[config.mk]
export PLATFORM = asap7
export DESIGN_NAME = scan_chain_driver_flat
export DESIGN_NICKNAME = d
export VERILOG_FILES = /design/src/rtl/scan_chain_driver_pkg.sv /design/src/rtl/scan_chain_driver_if.sv /design/src/rtl/scan_clk_gen.sv /design/src/rtl/scan_chain_driver.sv /design/src/flat_wrapper.sv
export SDC_FILE = /design/constraint.sdc
export NUM_CORES = 1
export LEC_CHECK = 0
export ABC_AREA = 1
export BUFFER_PORTS_ARGS = -buffer_cell BUFx3_ASAP7_75t_R
export CORE_MARGIN = 1.5
export CORE_UTILIZATION = 55
export CORNER = TC
export DETAILED_ROUTE_END_ITERATION = 6
export PLACE_DENSITY = 0.77
export REMOVE_ABC_BUFFERS = 1
export SKIP_CTS_REPAIR_TIMING = 1
export SLEW_MARGIN = 20
export SYNTH_ARGS = -nofsm -noshare
export SYNTH_HDL_FRONTEND = slang
export SYNTH_SLANG_ARGS = --single-unit
[constraint.sdc]
# times in ps, capacitances in fF
create_clock -name clk -period 745 [get_ports clk]
set_input_delay 37.25 -clock clk [delete_from_list [all_inputs] [get_ports clk]]
set_output_delay 37.25 -clock clk [all_outputs]
set_load 10 [all_outputs]
[src/rtl/scan_chain_driver_pkg.sv]
// Shared types and default sizing for the scan chain driver.
package scan_chain_driver_pkg;

    localparam int DEF_NUM_DESIGNS = 5;
    localparam int DEF_CLK_DIV     = 2;

    typedef enum logic [2:0] {
        ST_IDLE,
        ST_CAPTURE,
        ST_SHIFT,
        ST_LATCH,
        ST_DONE
    } state_e;

endpackage

[src/rtl/scan_chain_driver_if.sv]
// Host-side request/response bundle of the scan chain driver.
interface scan_chain_driver_if;

    logic       start;
    logic [8:0] active_select;
    logic [7:0] inputs;
    logic       busy;
    logic       done;
    logic       err;
    logic [7:0] outputs;

    modport master (
        output start, active_select, inputs,
        input  busy, done, err, outputs
    );

    modport slave (
        input  start, active_select, inputs,
        output busy, done, err, outputs
    );

endinterface

[src/rtl/scan_clk_gen.sv]
// Scan clock divider: low CLK_DIV cycles, high CLK_DIV cycles, with strobes
// for the last low cycle (sample) and the last high cycle (pulse end).
module scan_clk_gen
    import scan_chain_driver_pkg::*;
#(
    parameter int CLK_DIV = DEF_CLK_DIV
) (
    input  logic clk,
    input  logic reset,
    input  logic en_i,
    output logic scan_clk_o,
    output logic sample_o,
    output logic pulse_end_o
);

    localparam int CW = 9;

    logic [CW-1:0] cnt_q, cnt_d;
    logic          scan_clk_q;

    always_comb begin
        cnt_d = '0;
        if (en_i && (cnt_q != CW'(2*CLK_DIV-1))) cnt_d = cnt_q + 1'b1;
    end

    // Registered so the chain clock is glitch-free; it follows the next count.
    always_ff @(posedge clk) begin
        if (!reset) begin
            cnt_q      <= '0;
            scan_clk_q <= 1'b0;
        end else begin
            cnt_q      <= cnt_d;
            scan_clk_q <= (cnt_d >= CW'(CLK_DIV));
        end
    end

    assign scan_clk_o  = scan_clk_q;
    assign sample_o    = en_i && (cnt_q == CW'(CLK_DIV-1));
    assign pulse_end_o = en_i && (cnt_q == CW'(2*CLK_DIV-1));

endmodule

[src/rtl/scan_chain_driver.sv]
// Drives one capture/shift/latch transaction over a chain of 8-bit scan slots,
// writing the target slot's inputs and returning its captured outputs.
module scan_chain_driver
    import scan_chain_driver_pkg::*;
#(
    parameter int NUM_DESIGNS = DEF_NUM_DESIGNS,
    parameter int CLK_DIV     = DEF_CLK_DIV
) (
    input  logic                clk,
    input  logic                reset,
    scan_chain_driver_if.slave  host,
    output logic                scan_clk_out,
    output logic                scan_data_out,
    output logic                scan_select,
    output logic                scan_latch_en,
    input  logic                scan_data_in
);

    localparam int L  = 8*NUM_DESIGNS;
    localparam int KW = $clog2(L+1);

    state_e        state_q, state_d;
    logic [KW-1:0] k_q, k_d;
    logic [8:0]    sel_q, sel_d;
    logic [7:0]    in_q, in_d;
    logic [7:0]    cap_q, cap_d;
    logic [7:0]    out_q, out_d;
    logic          bad_q, bad_d;

    logic          clk_en, sample, pulse_end;
    logic [KW-1:0] pos;
    logic          hit;

    assign clk_en = (state_q == ST_CAPTURE) || (state_q == ST_SHIFT);

    scan_clk_gen #(.CLK_DIV(CLK_DIV)) u_clk_gen (
        .clk         (clk),
        .reset       (reset),
        .en_i        (clk_en),
        .scan_clk_o  (scan_clk_out),
        .sample_o    (sample),
        .pulse_end_o (pulse_end)
    );

    // Shift index k reaches chain position L-1-k; hit marks the target slot.
    assign pos = KW'(L-1) - k_q;
    assign hit = (32'(pos >> 3) == 32'(sel_q));

    always_comb begin
        state_d = state_q;
        k_d     = k_q;
        sel_d   = sel_q;
        in_d    = in_q;
        cap_d   = cap_q;
        out_d   = out_q;
        bad_d   = bad_q;
        unique case (state_q)
            ST_IDLE: begin
                if (host.start) begin
                    sel_d   = host.active_select;
                    in_d    = host.inputs;
                    k_d     = '0;
                    bad_d   = 32'(host.active_select) >= NUM_DESIGNS;
                    state_d = bad_d ? ST_DONE : ST_CAPTURE;
                end
            end
            ST_CAPTURE: begin
                if (pulse_end) state_d = ST_SHIFT;
            end
            ST_SHIFT: begin
                if (sample && hit) cap_d[pos[2:0]] = scan_data_in;
                if (pulse_end) begin
                    if (k_q == KW'(L-1)) begin
                        k_d     = '0;
                        state_d = ST_LATCH;
                    end else begin
                        k_d = k_q + 1'b1;
                    end
                end
            end
            ST_LATCH: begin
                // Two latch-enable cycles, then one settle cycle.
                k_d = k_q + 1'b1;
                if (k_q == KW'(2)) begin
                    k_d     = '0;
                    out_d   = cap_q;
                    state_d = ST_DONE;
                end
            end
            ST_DONE: state_d = ST_IDLE;
            default: state_d = ST_IDLE;
        endcase
    end

    always_ff @(posedge clk) begin
        if (!reset) begin
            state_q <= ST_IDLE;
            k_q     <= '0;
            sel_q   <= '0;
            in_q    <= '0;
            cap_q   <= '0;
            out_q   <= '0;
            bad_q   <= 1'b0;
        end else begin
            state_q <= state_d;
            k_q     <= k_d;
            sel_q   <= sel_d;
            in_q    <= in_d;
            cap_q   <= cap_d;
            out_q   <= out_d;
            bad_q   <= bad_d;
        end
    end

    assign scan_select   = (state_q == ST_CAPTURE);
    assign scan_latch_en = (state_q == ST_LATCH) && (k_q != KW'(2));
    assign scan_data_out = (state_q == ST_SHIFT) && hit && in_q[pos[2:0]];

    assign host.busy    = (state_q == ST_CAPTURE) || (state_q == ST_SHIFT) ||
                          (state_q == ST_LATCH);
    assign host.done    = (state_q == ST_DONE);
    assign host.err     = (state_q == ST_DONE) && bad_q;
    assign host.outputs = out_q;

endmodule

[src/flat_wrapper.sv]
// flat-port wrapper written by rule: the top's interface ports become plain ports
module scan_chain_driver_flat import scan_chain_driver_pkg::*;
#(
    parameter int NUM_DESIGNS = DEF_NUM_DESIGNS,
    parameter int CLK_DIV     = DEF_CLK_DIV
)
  (clk, reset, scan_clk_out, scan_data_out, scan_select, scan_latch_en, scan_data_in, host_start, host_active_select, host_inputs, host_busy, host_done, host_err, host_outputs);
  scan_chain_driver_if host_i ();
  input  logic clk;
  input  logic reset;
  output logic scan_clk_out;
  output logic scan_data_out;
  output logic scan_select;
  output logic scan_latch_en;
  input  logic scan_data_in;
  input wire logic [$bits(host_i.start)-1:0] host_start;
  input wire logic [$bits(host_i.active_select)-1:0] host_active_select;
  input wire logic [$bits(host_i.inputs)-1:0] host_inputs;
  output wire logic [$bits(host_i.busy)-1:0] host_busy;
  output wire logic [$bits(host_i.done)-1:0] host_done;
  output wire logic [$bits(host_i.err)-1:0] host_err;
  output wire logic [$bits(host_i.outputs)-1:0] host_outputs;
  assign host_i.start = host_start;
  assign host_i.active_select = host_active_select;
  assign host_i.inputs = host_inputs;
  assign host_busy = host_i.busy;
  assign host_done = host_i.done;
  assign host_err = host_i.err;
  assign host_outputs = host_i.outputs;
  scan_chain_driver #(.NUM_DESIGNS(NUM_DESIGNS), .CLK_DIV(CLK_DIV)) u_core (.clk(clk), .reset(reset), .host(host_i), .scan_clk_out(scan_clk_out), .scan_data_out(scan_data_out), .scan_select(scan_select), .scan_latch_en(scan_latch_en), .scan_data_in(scan_data_in));
endmodule
==> flow_summary.ini, run 1 <==
[critical_path]
worst-r2r-cell-count = 8
rrSetupSlack_ps = 432
crit_fanout = 9
worstPathArrival_ps = 355
critical_path_class = reg2out
cp_top_family = simple AND/OR/NAND/NOR gates
path_buf_inv = 2
cp_slowest_cell = DFFHQNx1
cpPeakStageDelay_ps = 97
r2r_start = u_core.k_q[0]$_SDFFE_PN0P_
timing.rr.end = u_core.k_q[5]$_SDFFE_PN0P_
cp-start-kind = flip-flop
cp.required_ps = 708
crit_path_end_kind = output pin
worstPathCellList = NAND2x1 > NOR2x1 > OAI21x1 > NAND2x1 > INVx2 > OR5x1 > NOR2x1 > BUFx3

[placed_design]
dpl_worst_slack_ps = 413
place_congestion = 0.523
post-place-cells = 447
placed_area_um2 = 48.6
io_buffers = 35
hpwl_um = 583

[global_route]
grt_remaining_overflow = 0
grt_max_degree = 43
grt_pass1_vias = 2845
grtUsageTotal_pct = 6.24
grt_pass1_wl_mm = 1.24

[route]
first_pass_iters = 2
first_iter_violations = 63
drt_wl_total_um = 750
vias_per_cell = 6.53
vias = 3075
antenna_left = 0
drc = 0
wire_per_inst_um = 1.59

[synth]
ys_top_cells_by_area = DFFHQNx1, NAND2x1, OA21x2
synthArstFlopShare_pct = 0
postSynthAreaPerCell_um2 = 0.124
synthAdderAreaFrac_pct = 0
netlist_area_um2 = 44.8
synth-simple-area-share_pct = 31.9
synthDominantCellAreaShare_pct = 34.5
yosysWarnings = 1
synth_seq_cells = 53
synth_flop_cell = DFFHQNx1
synth_compound_area_share_pct = 23.7
synth_cells = 362
yosys-top-cells-count = DFFHQNx1, INVx1, NAND2x1, OA21x2, NOR2x1
ys_seq_area_share_pct = 34.5
yosys.area.top_type = DFFHQNx1
synth_most_common_cell = DFFHQNx1
synth_comb_area_leader = simple AND/OR/NAND/NOR gates
synth_cell_types = 32
synth-xor-area-share_pct = 1.79

[clocking]
cts_tree = built
cts_root_buffer = BUFx2
clockBufferDepth = 2
clkLatencyLatePin_ps = 59
cts_buffers = 5
clock-sinks = 53
clkTransAtPathRegs_ps = 44
htree_levels = 2

[cells_and_area]
antennaDiodeCount = 0
final_cell_area_um2 = 50.4
final_cells = 471
syn_to_final_growth_pct = 12.5
layout-drive-gt1-share_pct = 34.6
fin_nets = 427

[hold_path]
worstHoldStart = host_active_select[1]
holdPathStages = 2
hold_path.class = in2reg
hold_end = u_core.sel_q[1]$_SDFFE_PN0P_

[timing]
clock_skew_ps = 6.75
finalSetupViolCount = 0
worst_slew_pin_slew_ps = 143
rsz0062_at_grt = false
final.min_clock_period_ps = 392
setup_ws_ps = 353
finalCritPeriodShare_pct = 52.6
final_hold_viol_count = 0
slew_viol_final = 0
setup_tns_ps = 0
relSlewSlack_pct = 55.4
fmax_mhz = 2550

[floorplanning]
rows = 32
die_width_um = 12.0
dieHeight_um = 12.0
start_util_pct = 57.9
die_area_um2 = 145
ios = 36
coreArea_um2 = 77.4

[power]
power_density_nw_per_um2 = 6450
peakVddDrop_mv = 2.25
total_power_mw = 0.325
cellLeakagePower_nw = 44.8

[run_status]
status = completed

[job]
maxCapViolations = 0
[worst reg2reg max path: stages (launching register included)]
cell      delay, ps
DFFHQNx1        101
INVx4            33
NAND2x2          30
NOR2x2           23
AO21x1           30
NAND2x1          24
OA21x2           28
AND2x2           19
OA21x2           20
[area by class of cell]
type                       count  area (µm²)
tap                           64        1.87
multi-input combinational    242        25.7
clock inverter                 1      0.0729
inverter                      53        2.51
sequential                    53        15.5
clock buffer                   7       0.554
timing repair buffer          51        4.23
fill                         445        27.0
[report_power, final]
| group | internal [mW] | switching, mW |
|---|---|---|
| clock network | 0.0112 | 0.0262 |
| logic | 0.0658 | 0.0971 |
| registers | 0.108 | 0.0169 |
| total | 0.185 | 0.140 |
[placed cells by master (no fill, tap or decap), types with 2 or more instances in the layout]
cell / synthesis / routed
INVx2: 1 / 2
AOI21x1: 19 / 19
NAND3x1: 15 / 15
AND3x1: 12 / 12
OAI21x1: 17 / 17
NAND2x1: 37 / 37
OR4x1: 3 / 3
BUFx2: 10 / 22
INVx4: 3 / 3
OA21x2: 26 / 26
INVx3: 1 / 2
INVx1: 48 / 47
XOR2x2: 4 / 4
OA211x2: 17 / 17
BUFx3: 2 / 35
AO21x1: 18 / 18
NAND2x2: 4 / 4
NOR3x1: 5 / 5
AND2x2: 15 / 15
NOR2x2: 5 / 5
NOR2x1: 25 / 25
DFFHQNx1: 53 / 53
AND4x1: 5 / 5
OR3x1: 8 / 8
[worst max-delay path by stage]
stage	endpoint	from	slack, ps	cells after the start
floorplan	scan_data_out	u_core.k_q[3]$_SDFFE_PN0P_	439	5
global placement	u_core.in_q[7]$_SDFFE_PN0P_	u_core.state_q[1]$_SDFFE_PN0P_	422	4
detailed placement	u_core.in_q[3]$_SDFFE_PN0P_	u_core.state_q[1]$_SDFFE_PN0P_	413	5
CTS	scan_data_out	u_core.k_q[3]$_SDFFE_PN0P_	355	8
global route	scan_data_out	u_core.k_q[3]$_SDFFE_PN0P_	341	8
finish	scan_data_out	u_core.k_q[3]$_SDFFE_PN0P_	353	8
[logic make-up after synthesis]
logic type | count (synthesis)
AND/OR/NAND/NOR | 138
AO/OA/AOI/OAI | 99
buffers and inverters | 67
flip-flops | 53
XOR/XNOR | 5
[state kept, by name, summed over array words and instances (netlist names)]
name,flops
u_core.sel_q,9
u_core.u_clk_gen.cnt_q,9
u_core.cap_q,8
u_core.host.outputs,8
u_core.in_q,8
u_core.k_q,6
u_core.state_q,3
u_core.bad_q,1
u_core.u_clk_gen.scan_clk_o,1
[routing by layer]
metal | track usage [%] | routed length, µm | vias up | part of all wire (%)
M7 | 0 | 0 | - | 0
M6 | 0 | 0 | 0 | 0
M5 | 1.14 | 16 | 0 | 2.1
M4 | 2.41 | 55 | 18 | 7.3
M3 | 12.6 | 370 | 108 | 49
M2 | 14.1 | 308 | 1665 | 41
M1 | - | - | 1284 | -
[per-stage QoR]
step	hold slack, ps	util [%]
5_1_grt	2.24	65.1
4_1_cts	-7.71	63.6
3_5_place_dp	53.7	62.8
3_3_place_gp	52.8	62.8
6_report	5.20	65.1
2_1_floorplan	37.7	-
Power figures use the tool's default switching activity.
==> run 2: changes to the inputs <==
--- a/config.mk
+++ b/config.mk
@@ -5,13 +5,13 @@
 export SDC_FILE = /design/constraint.sdc
 export NUM_CORES = 1
 export LEC_CHECK = 0
-export ABC_AREA = 1
+export ABC_AREA = 0
 export BUFFER_PORTS_ARGS = -buffer_cell BUFx3_ASAP7_75t_R
 export CORE_MARGIN = 1.5
-export CORE_UTILIZATION = 55
+export CORE_UTILIZATION = 53
 export CORNER = TC
 export DETAILED_ROUTE_END_ITERATION = 6
-export PLACE_DENSITY = 0.77
+export PLACE_DENSITY = 0.78
 export REMOVE_ABC_BUFFERS = 1
 export SKIP_CTS_REPAIR_TIMING = 1
 export SLEW_MARGIN = 20
==> constraint.sdc (replaced) <==
# times in ps, capacitances in fF
create_clock -name clk -period 320 [get_ports clk]
set_input_delay 16 -clock clk [delete_from_list [all_inputs] [get_ports clk]]
set_output_delay 16 -clock clk [all_outputs]
set_load 10 [all_outputs]
==> run 2 against run 1 <==
  * The flow now finishes with violations (setup timing)
  * Clock power rose to 3.0 times the previous value
  * Register-to-register slack lost 400 ps
  * Clock-buffer cell count increased by 1
  * Design area is 2.8% lower
  * Sequential cell count stayed put
  * Critical path depth down 2
  * Wire length decreased by 4.8%
  * Highest routed layer unchanged
==> flow_summary.ini, run 2 <==
[run_status]
status = finished with violations
violations = setup timing

[synth]
synthDominantCellAreaShare_pct = 37.9
postSynthAreaPerCell_um2 = 0.130
synthArstFlopShare_pct = 0
ys_top_cells_by_area = DFFHQNx1, OA211x2, NAND2x1
netlist_area_um2 = 40.8
synth_seq_cells = 53
yosysWarnings = 1
synth_cell_types = 28
synth_most_common_cell = DFFHQNx1
yosys-top-cells-count = DFFHQNx1, OA211x2, NAND2x1, INVx1, AND3x1
synth_flop_cell = DFFHQNx1
ys_seq_area_share_pct = 37.9
synth_cells = 313
yosys.area.top_type = DFFHQNx1

[placed_design]
io_buffers = 35
placed_area_um2 = 45.4
place_congestion = 0.536
hpwl_um = 521

[power]
p_int_mw = 0.407
peakVddDrop_mv = 2.98
switching_power_mw = 0.213
clockPowerShare_pct = 18.3
swShare_pct = 34.4
pwr-share-seq_pct = 41.5
cellLeakagePower_nw = 47.5
combPwrFrac_pct = 40.2
power_density_nw_per_um2 = 12600

[floorplanning]
dieHeight_um = 11.8
ios = 36
die_width_um = 11.8
start_util_pct = 53.9
rows = 32
coreArea_um2 = 75.6
die_area_um2 = 138

[critical_path]
critical_path_class = reg2out
crit_fanout = 5
r2r_start = u_core.k_q[3]$_SDFFE_PN0P_
cp.required_ps = 304
cp-start-kind = flip-flop
crit_path_end = scan_data_out
worst-r2r-cell-count = 6
crit_path_end_kind = output pin
worstPathArrival_ps = 317
setup.worst_path.start = u_core.k_q[4]$_SDFFE_PN0P_
timing.rr.end = u_core.cap_q[5]$_SDFFE_PN0P_
rrSetupSlack_ps = 29

[cells_and_area]
layout-drive-gt1-share_pct = 46.4
final_cell_mix = DFFHQNx1, BUFx3, OA211x2
antennaDiodeCount = 0
syn_to_final_growth_pct = 20.3
reg_top3 = u_core.sel_q (9), u_core.u_clk_gen.cnt_q (9)
final_common_cell = DFFHQNx1
final_cell_area_um2 = 49.0
fin_nets = 406
fillers = 387

[clocking]
clkLatencyLatePin_ps = 59
clock-sinks = 53
clockBufferDepth = 2
cts_tree = built
cts_buffers = 5
clkTransAtPathRegs_ps = 45
htree_levels = 2
cts_root_buffer = BUFx2

[route]
routed.top_layer = M5
vias = 2975
first_pass_iters = 3
first_iter_violations = 88
drt_wl_total_um = 714
wire_per_inst_um = 1.59
vias_per_cell = 6.61
m4_wirelength_um = 49
wl_m2_um = 290
antenna_left = 0
drc = 0
route.m3.wl_um = 356

[timing]
final_hold_viol_count = 0
worst_slew_pin_slew_ps = 93.0
finalCritPeriodShare_pct = 104
final.min_clock_period_ps = 333
clock_skew_ps = 6.24
relSlewSlack_pct = 70.9
hold_ws_ps = 2.84
finalSetupViolCount = 1
setup_ws_ps = -12.6
slew_viol_final = 0
fmax_mhz = 3010
rsz0062_at_grt = true

[hold_path]
hold_path.class = in2reg
worstHoldStart = reset

[global_route]
grt_max_degree = 47
grt_pass1_wl_mm = 1.13
grtUsageTotal_pct = 6.09
grt_pass1_vias = 2653
grt_remaining_overflow = 0

[job]
maxCapViolations = 0
run 2: changes by cell type after synthesis, sizes merged, moves of 8 or more:
cell | previous run | this run
INV | 53 | 33
OA21 | 26 | 8
AOI21 | 19 | 3
AND3 | 12 | 25
NAND2 | 41 | 33
OA211 | 17 | 43
AO31 | 0 | 8
OAI21 | 17 | 7
NOR2 | 30 | 4
NAND3 | 15 | 0
run 2: critical path, cell delays in order (launching register included):
cell and delay, ps:
DFFHQNx1 79, XNOR2x2 46, XNOR2x2 30, AND2x4 19
AND4x1 31, OA211x2 29, BUFx6f 23
run 2: cell families (layout without fill, tap and decap cells):
| kind of cell | Yosys count | count (layout) | share of synthesized area, % |
|---|---|---|---|
| simple gates | 108 | 108 | 24.1 |
| compound gates | 89 | 89 | 26.4 |
| flops | 53 | 53 | 37.9 |
| buf+inv | 53 | 126 | 7.58 |
| xor+xnor | 10 | 10 | 3.94 |
run 2: worst min-delay path by stage:
stage / cells past startpoint / to / slack [ps]
after global routing: 2 / u_core.u_clk_gen.cnt_q[1]$_SDFF_PN0_ / 2
after detailed placement: 2 / u_core.in_q[3]$_SDFFE_PN0P_ / 51
after CTS: 2 / u_core.in_q[3]$_SDFFE_PN0P_ / -21
final: 2 / u_core.u_clk_gen.cnt_q[1]$_SDFF_PN0_ / 3
after floorplan: 1 / u_core.state_q[2]$_SDFFE_PN0P_ / 18
after global placement: 2 / u_core.in_q[1]$_SDFFE_PN0P_ / 50
run 2: power by group through the flow:
stage          clock [mW]  sequential, mW  combinational [mW]
6_report            0.113           0.257               0.249
5_1_grt             0.118           0.259               0.261
4_1_cts             0.114           0.258               0.240
3_5_place_dp            0           0.267               0.240
3_3_place_gp            0           0.267               0.238
2_1_floorplan           0           0.273               0.188
run 2: cell type report:
type | instances | area [µm²] | area share, %
multi-input cells | 207 | 22.3 | 45.4
repair buffers | 85 | 7.00 | 14.3
flip-flops and latches | 53 | 15.5 | 31.6
inverters | 33 | 1.46 | 2.97
clock buffers | 8 | 0.948 | 1.93
well taps | 64 | 1.87 | 3.81
run 2: per-layer routing:
layer,global-route usage (%),up-vias
M7,0,-
M6,0,0
M5,1.32,0
M4,2.65,16
M3,12.5,111
M2,13.1,1596
M1,-,1252
run 2: stage by stage:
stage	utilization (%)	power [mW]	cells	setup TNS, ps	setup WS [ps]
after global placement	60.0	0.505	407	0	38.0
after global routing	64.9	0.638	450	-20.1	-20.1
after floorplan	-	0.460	293	-7.81	-7.81
after detailed placement	60.0	0.507	407	0	31.2
final	64.9	0.620	450	-12.6	-12.6
after CTS	61.3	0.612	415	-25.3	-25.3
==> run 3: changes to the inputs <==
--- a/config.mk
+++ b/config.mk
@@ -6,11 +6,13 @@
 export NUM_CORES = 1
 export LEC_CHECK = 0
 export ABC_AREA = 0
+export ABC_CLOCK_PERIOD_IN_PS = 320
 export BUFFER_PORTS_ARGS = -buffer_cell BUFx3_ASAP7_75t_R
-export CORE_MARGIN = 1.5
+export CORE_MARGIN = 2.5
 export CORE_UTILIZATION = 53
 export CORNER = TC
 export DETAILED_ROUTE_END_ITERATION = 6
+export GPL_ROUTABILITY_DRIVEN = 1
 export PLACE_DENSITY = 0.78
 export REMOVE_ABC_BUFFERS = 1
 export SKIP_CTS_REPAIR_TIMING = 1
==> run 3 against run 2 <==
  * The flow still finishes with violations (setup timing)
  * First-iteration DRC count is 9.1% higher
  * Worst setup slack better by 1.2 ps
  * Die area increased by 37%
  * Sequential power barely moved
  * Register-to-register slack about the same
  * Global-route usage shrank 1.4 points
  * Design area grew 0.45%
  * Critical endpoint unchanged
  * Clock power decreased by 11%
  * Largest power group unchanged
  * Highest routed layer unchanged
  * Utilization increased by 2.8 points
  * Combinational power increased by 2%
  * Power down 1.0%
  * Clock skew down 0.98 ps
==> flow_summary.ini, run 3 (same netlist as run 2, synthesis figures left out) <==
[critical_path]
crit_fanout = 5
cp.required_ps = 304
crit_path_end_kind = output pin
worstPathArrival_ps = 315
critical_path_class = reg2out
cp-start-kind = flip-flop

[route]
first_iter_violations = 96
vias_per_cell = 6.72
antenna_left = 0
drc = 0
vias = 3039
wire_per_inst_um = 1.71
drt_wl_total_um = 775
m4_wirelength_um = 66
route.m3.wl_um = 380
first_pass_iters = 3
wl_m2_um = 309

[run_status]
violations = setup timing
status = finished with violations

[timing]
setup_ws_ps = -11.4
fmax_mhz = 3020
final.min_clock_period_ps = 331
hold_ws_ps = 3.44
worst_slew_pin_slew_ps = 93.9
clock_skew_ps = 5.26
final_hold_viol_count = 0
relSlewSlack_pct = 70.7
slew_viol_final = 0
rsz0062_at_grt = true
finalCritPeriodShare_pct = 104
finalSetupViolCount = 1

[clocking]
clkLatencyLatePin_ps = 58
cts_buffers = 5
htree_levels = 2
clock-sinks = 53
clkTransAtPathRegs_ps = 46
cts_tree = built
cts_root_buffer = BUFx2
clockBufferDepth = 2

[job]
maxCapViolations = 0

[placed_design]
hpwl_um = 565
place_congestion = 0.543
dpl_worst_slack_ps = 26.9
io_buffers = 35
post-place-cells = 405

[global_route]
grt_pass1_vias = 2669
grt_max_degree = 47
grt_pass1_wl_mm = 1.21
grtUsageTotal_pct = 4.66
grt_remaining_overflow = 0

[cells_and_area]
layout-drive-gt1-share_pct = 47.2
fin_util_pct = 67.7
reg_top3 = u_core.sel_q (9), u_core.u_clk_gen.cnt_q (9)
fin_nets = 410
syn_to_final_growth_pct = 20.8
final_cells = 452
antennaDiodeCount = 0
final_common_cell = BUFx3
final_cell_mix = BUFx3, DFFHQNx1, OA211x2

[power]
cellLeakagePower_nw = 48.3
switching_power_mw = 0.216
peakVddDrop_mv = 3.50
clockPowerShare_pct = 16.5
total_power_mw = 0.613
swShare_pct = 35.2
power_density_nw_per_um2 = 12500
p_int_mw = 0.398
pwr-share-seq_pct = 42.2
combPwrFrac_pct = 41.3

[floorplanning]
ios = 36
die_area_um2 = 190
coreArea_um2 = 72.8
rows = 31
dieHeight_um = 13.8
start_util_pct = 56.0
die_width_um = 13.8

[hold_path]
hold_path.class = in2reg
==> run 3: layout make-up <==
cell class	count	area, µm²
sequential	53	15.5
inverter	33	1.46
timing repair buffer	89	7.41
multi-input combinational	207	22.3
fill	389	23.5
clock buffer	8	0.802
tap	62	1.81
==> run 3: critical path, cell delays in order (launching register included) <==
cell and delay, ps:
DFFHQNx1 79, XNOR2x2 45, XNOR2x2 30, AND2x4 19, AND4x1 30, OA211x2 29
BUFx6f 23
==> run 3: per-stage QoR <==
| stage | setup TNS (ps) | cell area [µm²] |
|---|---|---|
| 6_report | -11.4 | 49.2 |
| 5_1_grt | -20.9 | 49.2 |
| 4_1_cts | -25.9 | 46.2 |
| 3_5_place_dp | 0 | 45.4 |
| 3_3_place_gp | 0 | 45.4 |
| 2_1_floorplan | -7.81 | 39.1 |
==> run 3: worst paths after layout <==
kind,to,cells past startpoint,slack [ps],start
worst min-delay path,u_core.state_q[2]$_SDFFE_PN0P_,2,3,reset
worst min register to register,u_core.u_clk_gen.cnt_q[7]$_SDFF_PN0_,2,69,u_core.u_clk_gen.cnt_q[7]$_SDFF_PN0_
worst max-delay path,scan_data_out,6,-11,u_core.k_q[4]$_SDFFE_PN0P_
worst max register to register,u_core.state_q[0]$_SDFFE_PN0P_,5,30,u_core.k_q[0]$_SDFFE_PN0P_
==> run 3: power groups by stage <==
stage	Sequential [mW]	Combinational, mW	Clock (mW)
floorplan	0.273	0.188	0
global placement	0.268	0.242	0
detailed placement	0.268	0.244	0
CTS	0.259	0.245	0.102
global route	0.261	0.265	0.107
finish	0.259	0.254	0.101
==> run 3: metal layers <==
layer,vias up,track usage (%),share of wire (%)
M1,1260,-,-
M2,1637,10.1,40
M3,120,9.13,49
M4,22,2.44,8.5
M5,0,0.961,2.3
M6,0,0,0
M7,-,0,0
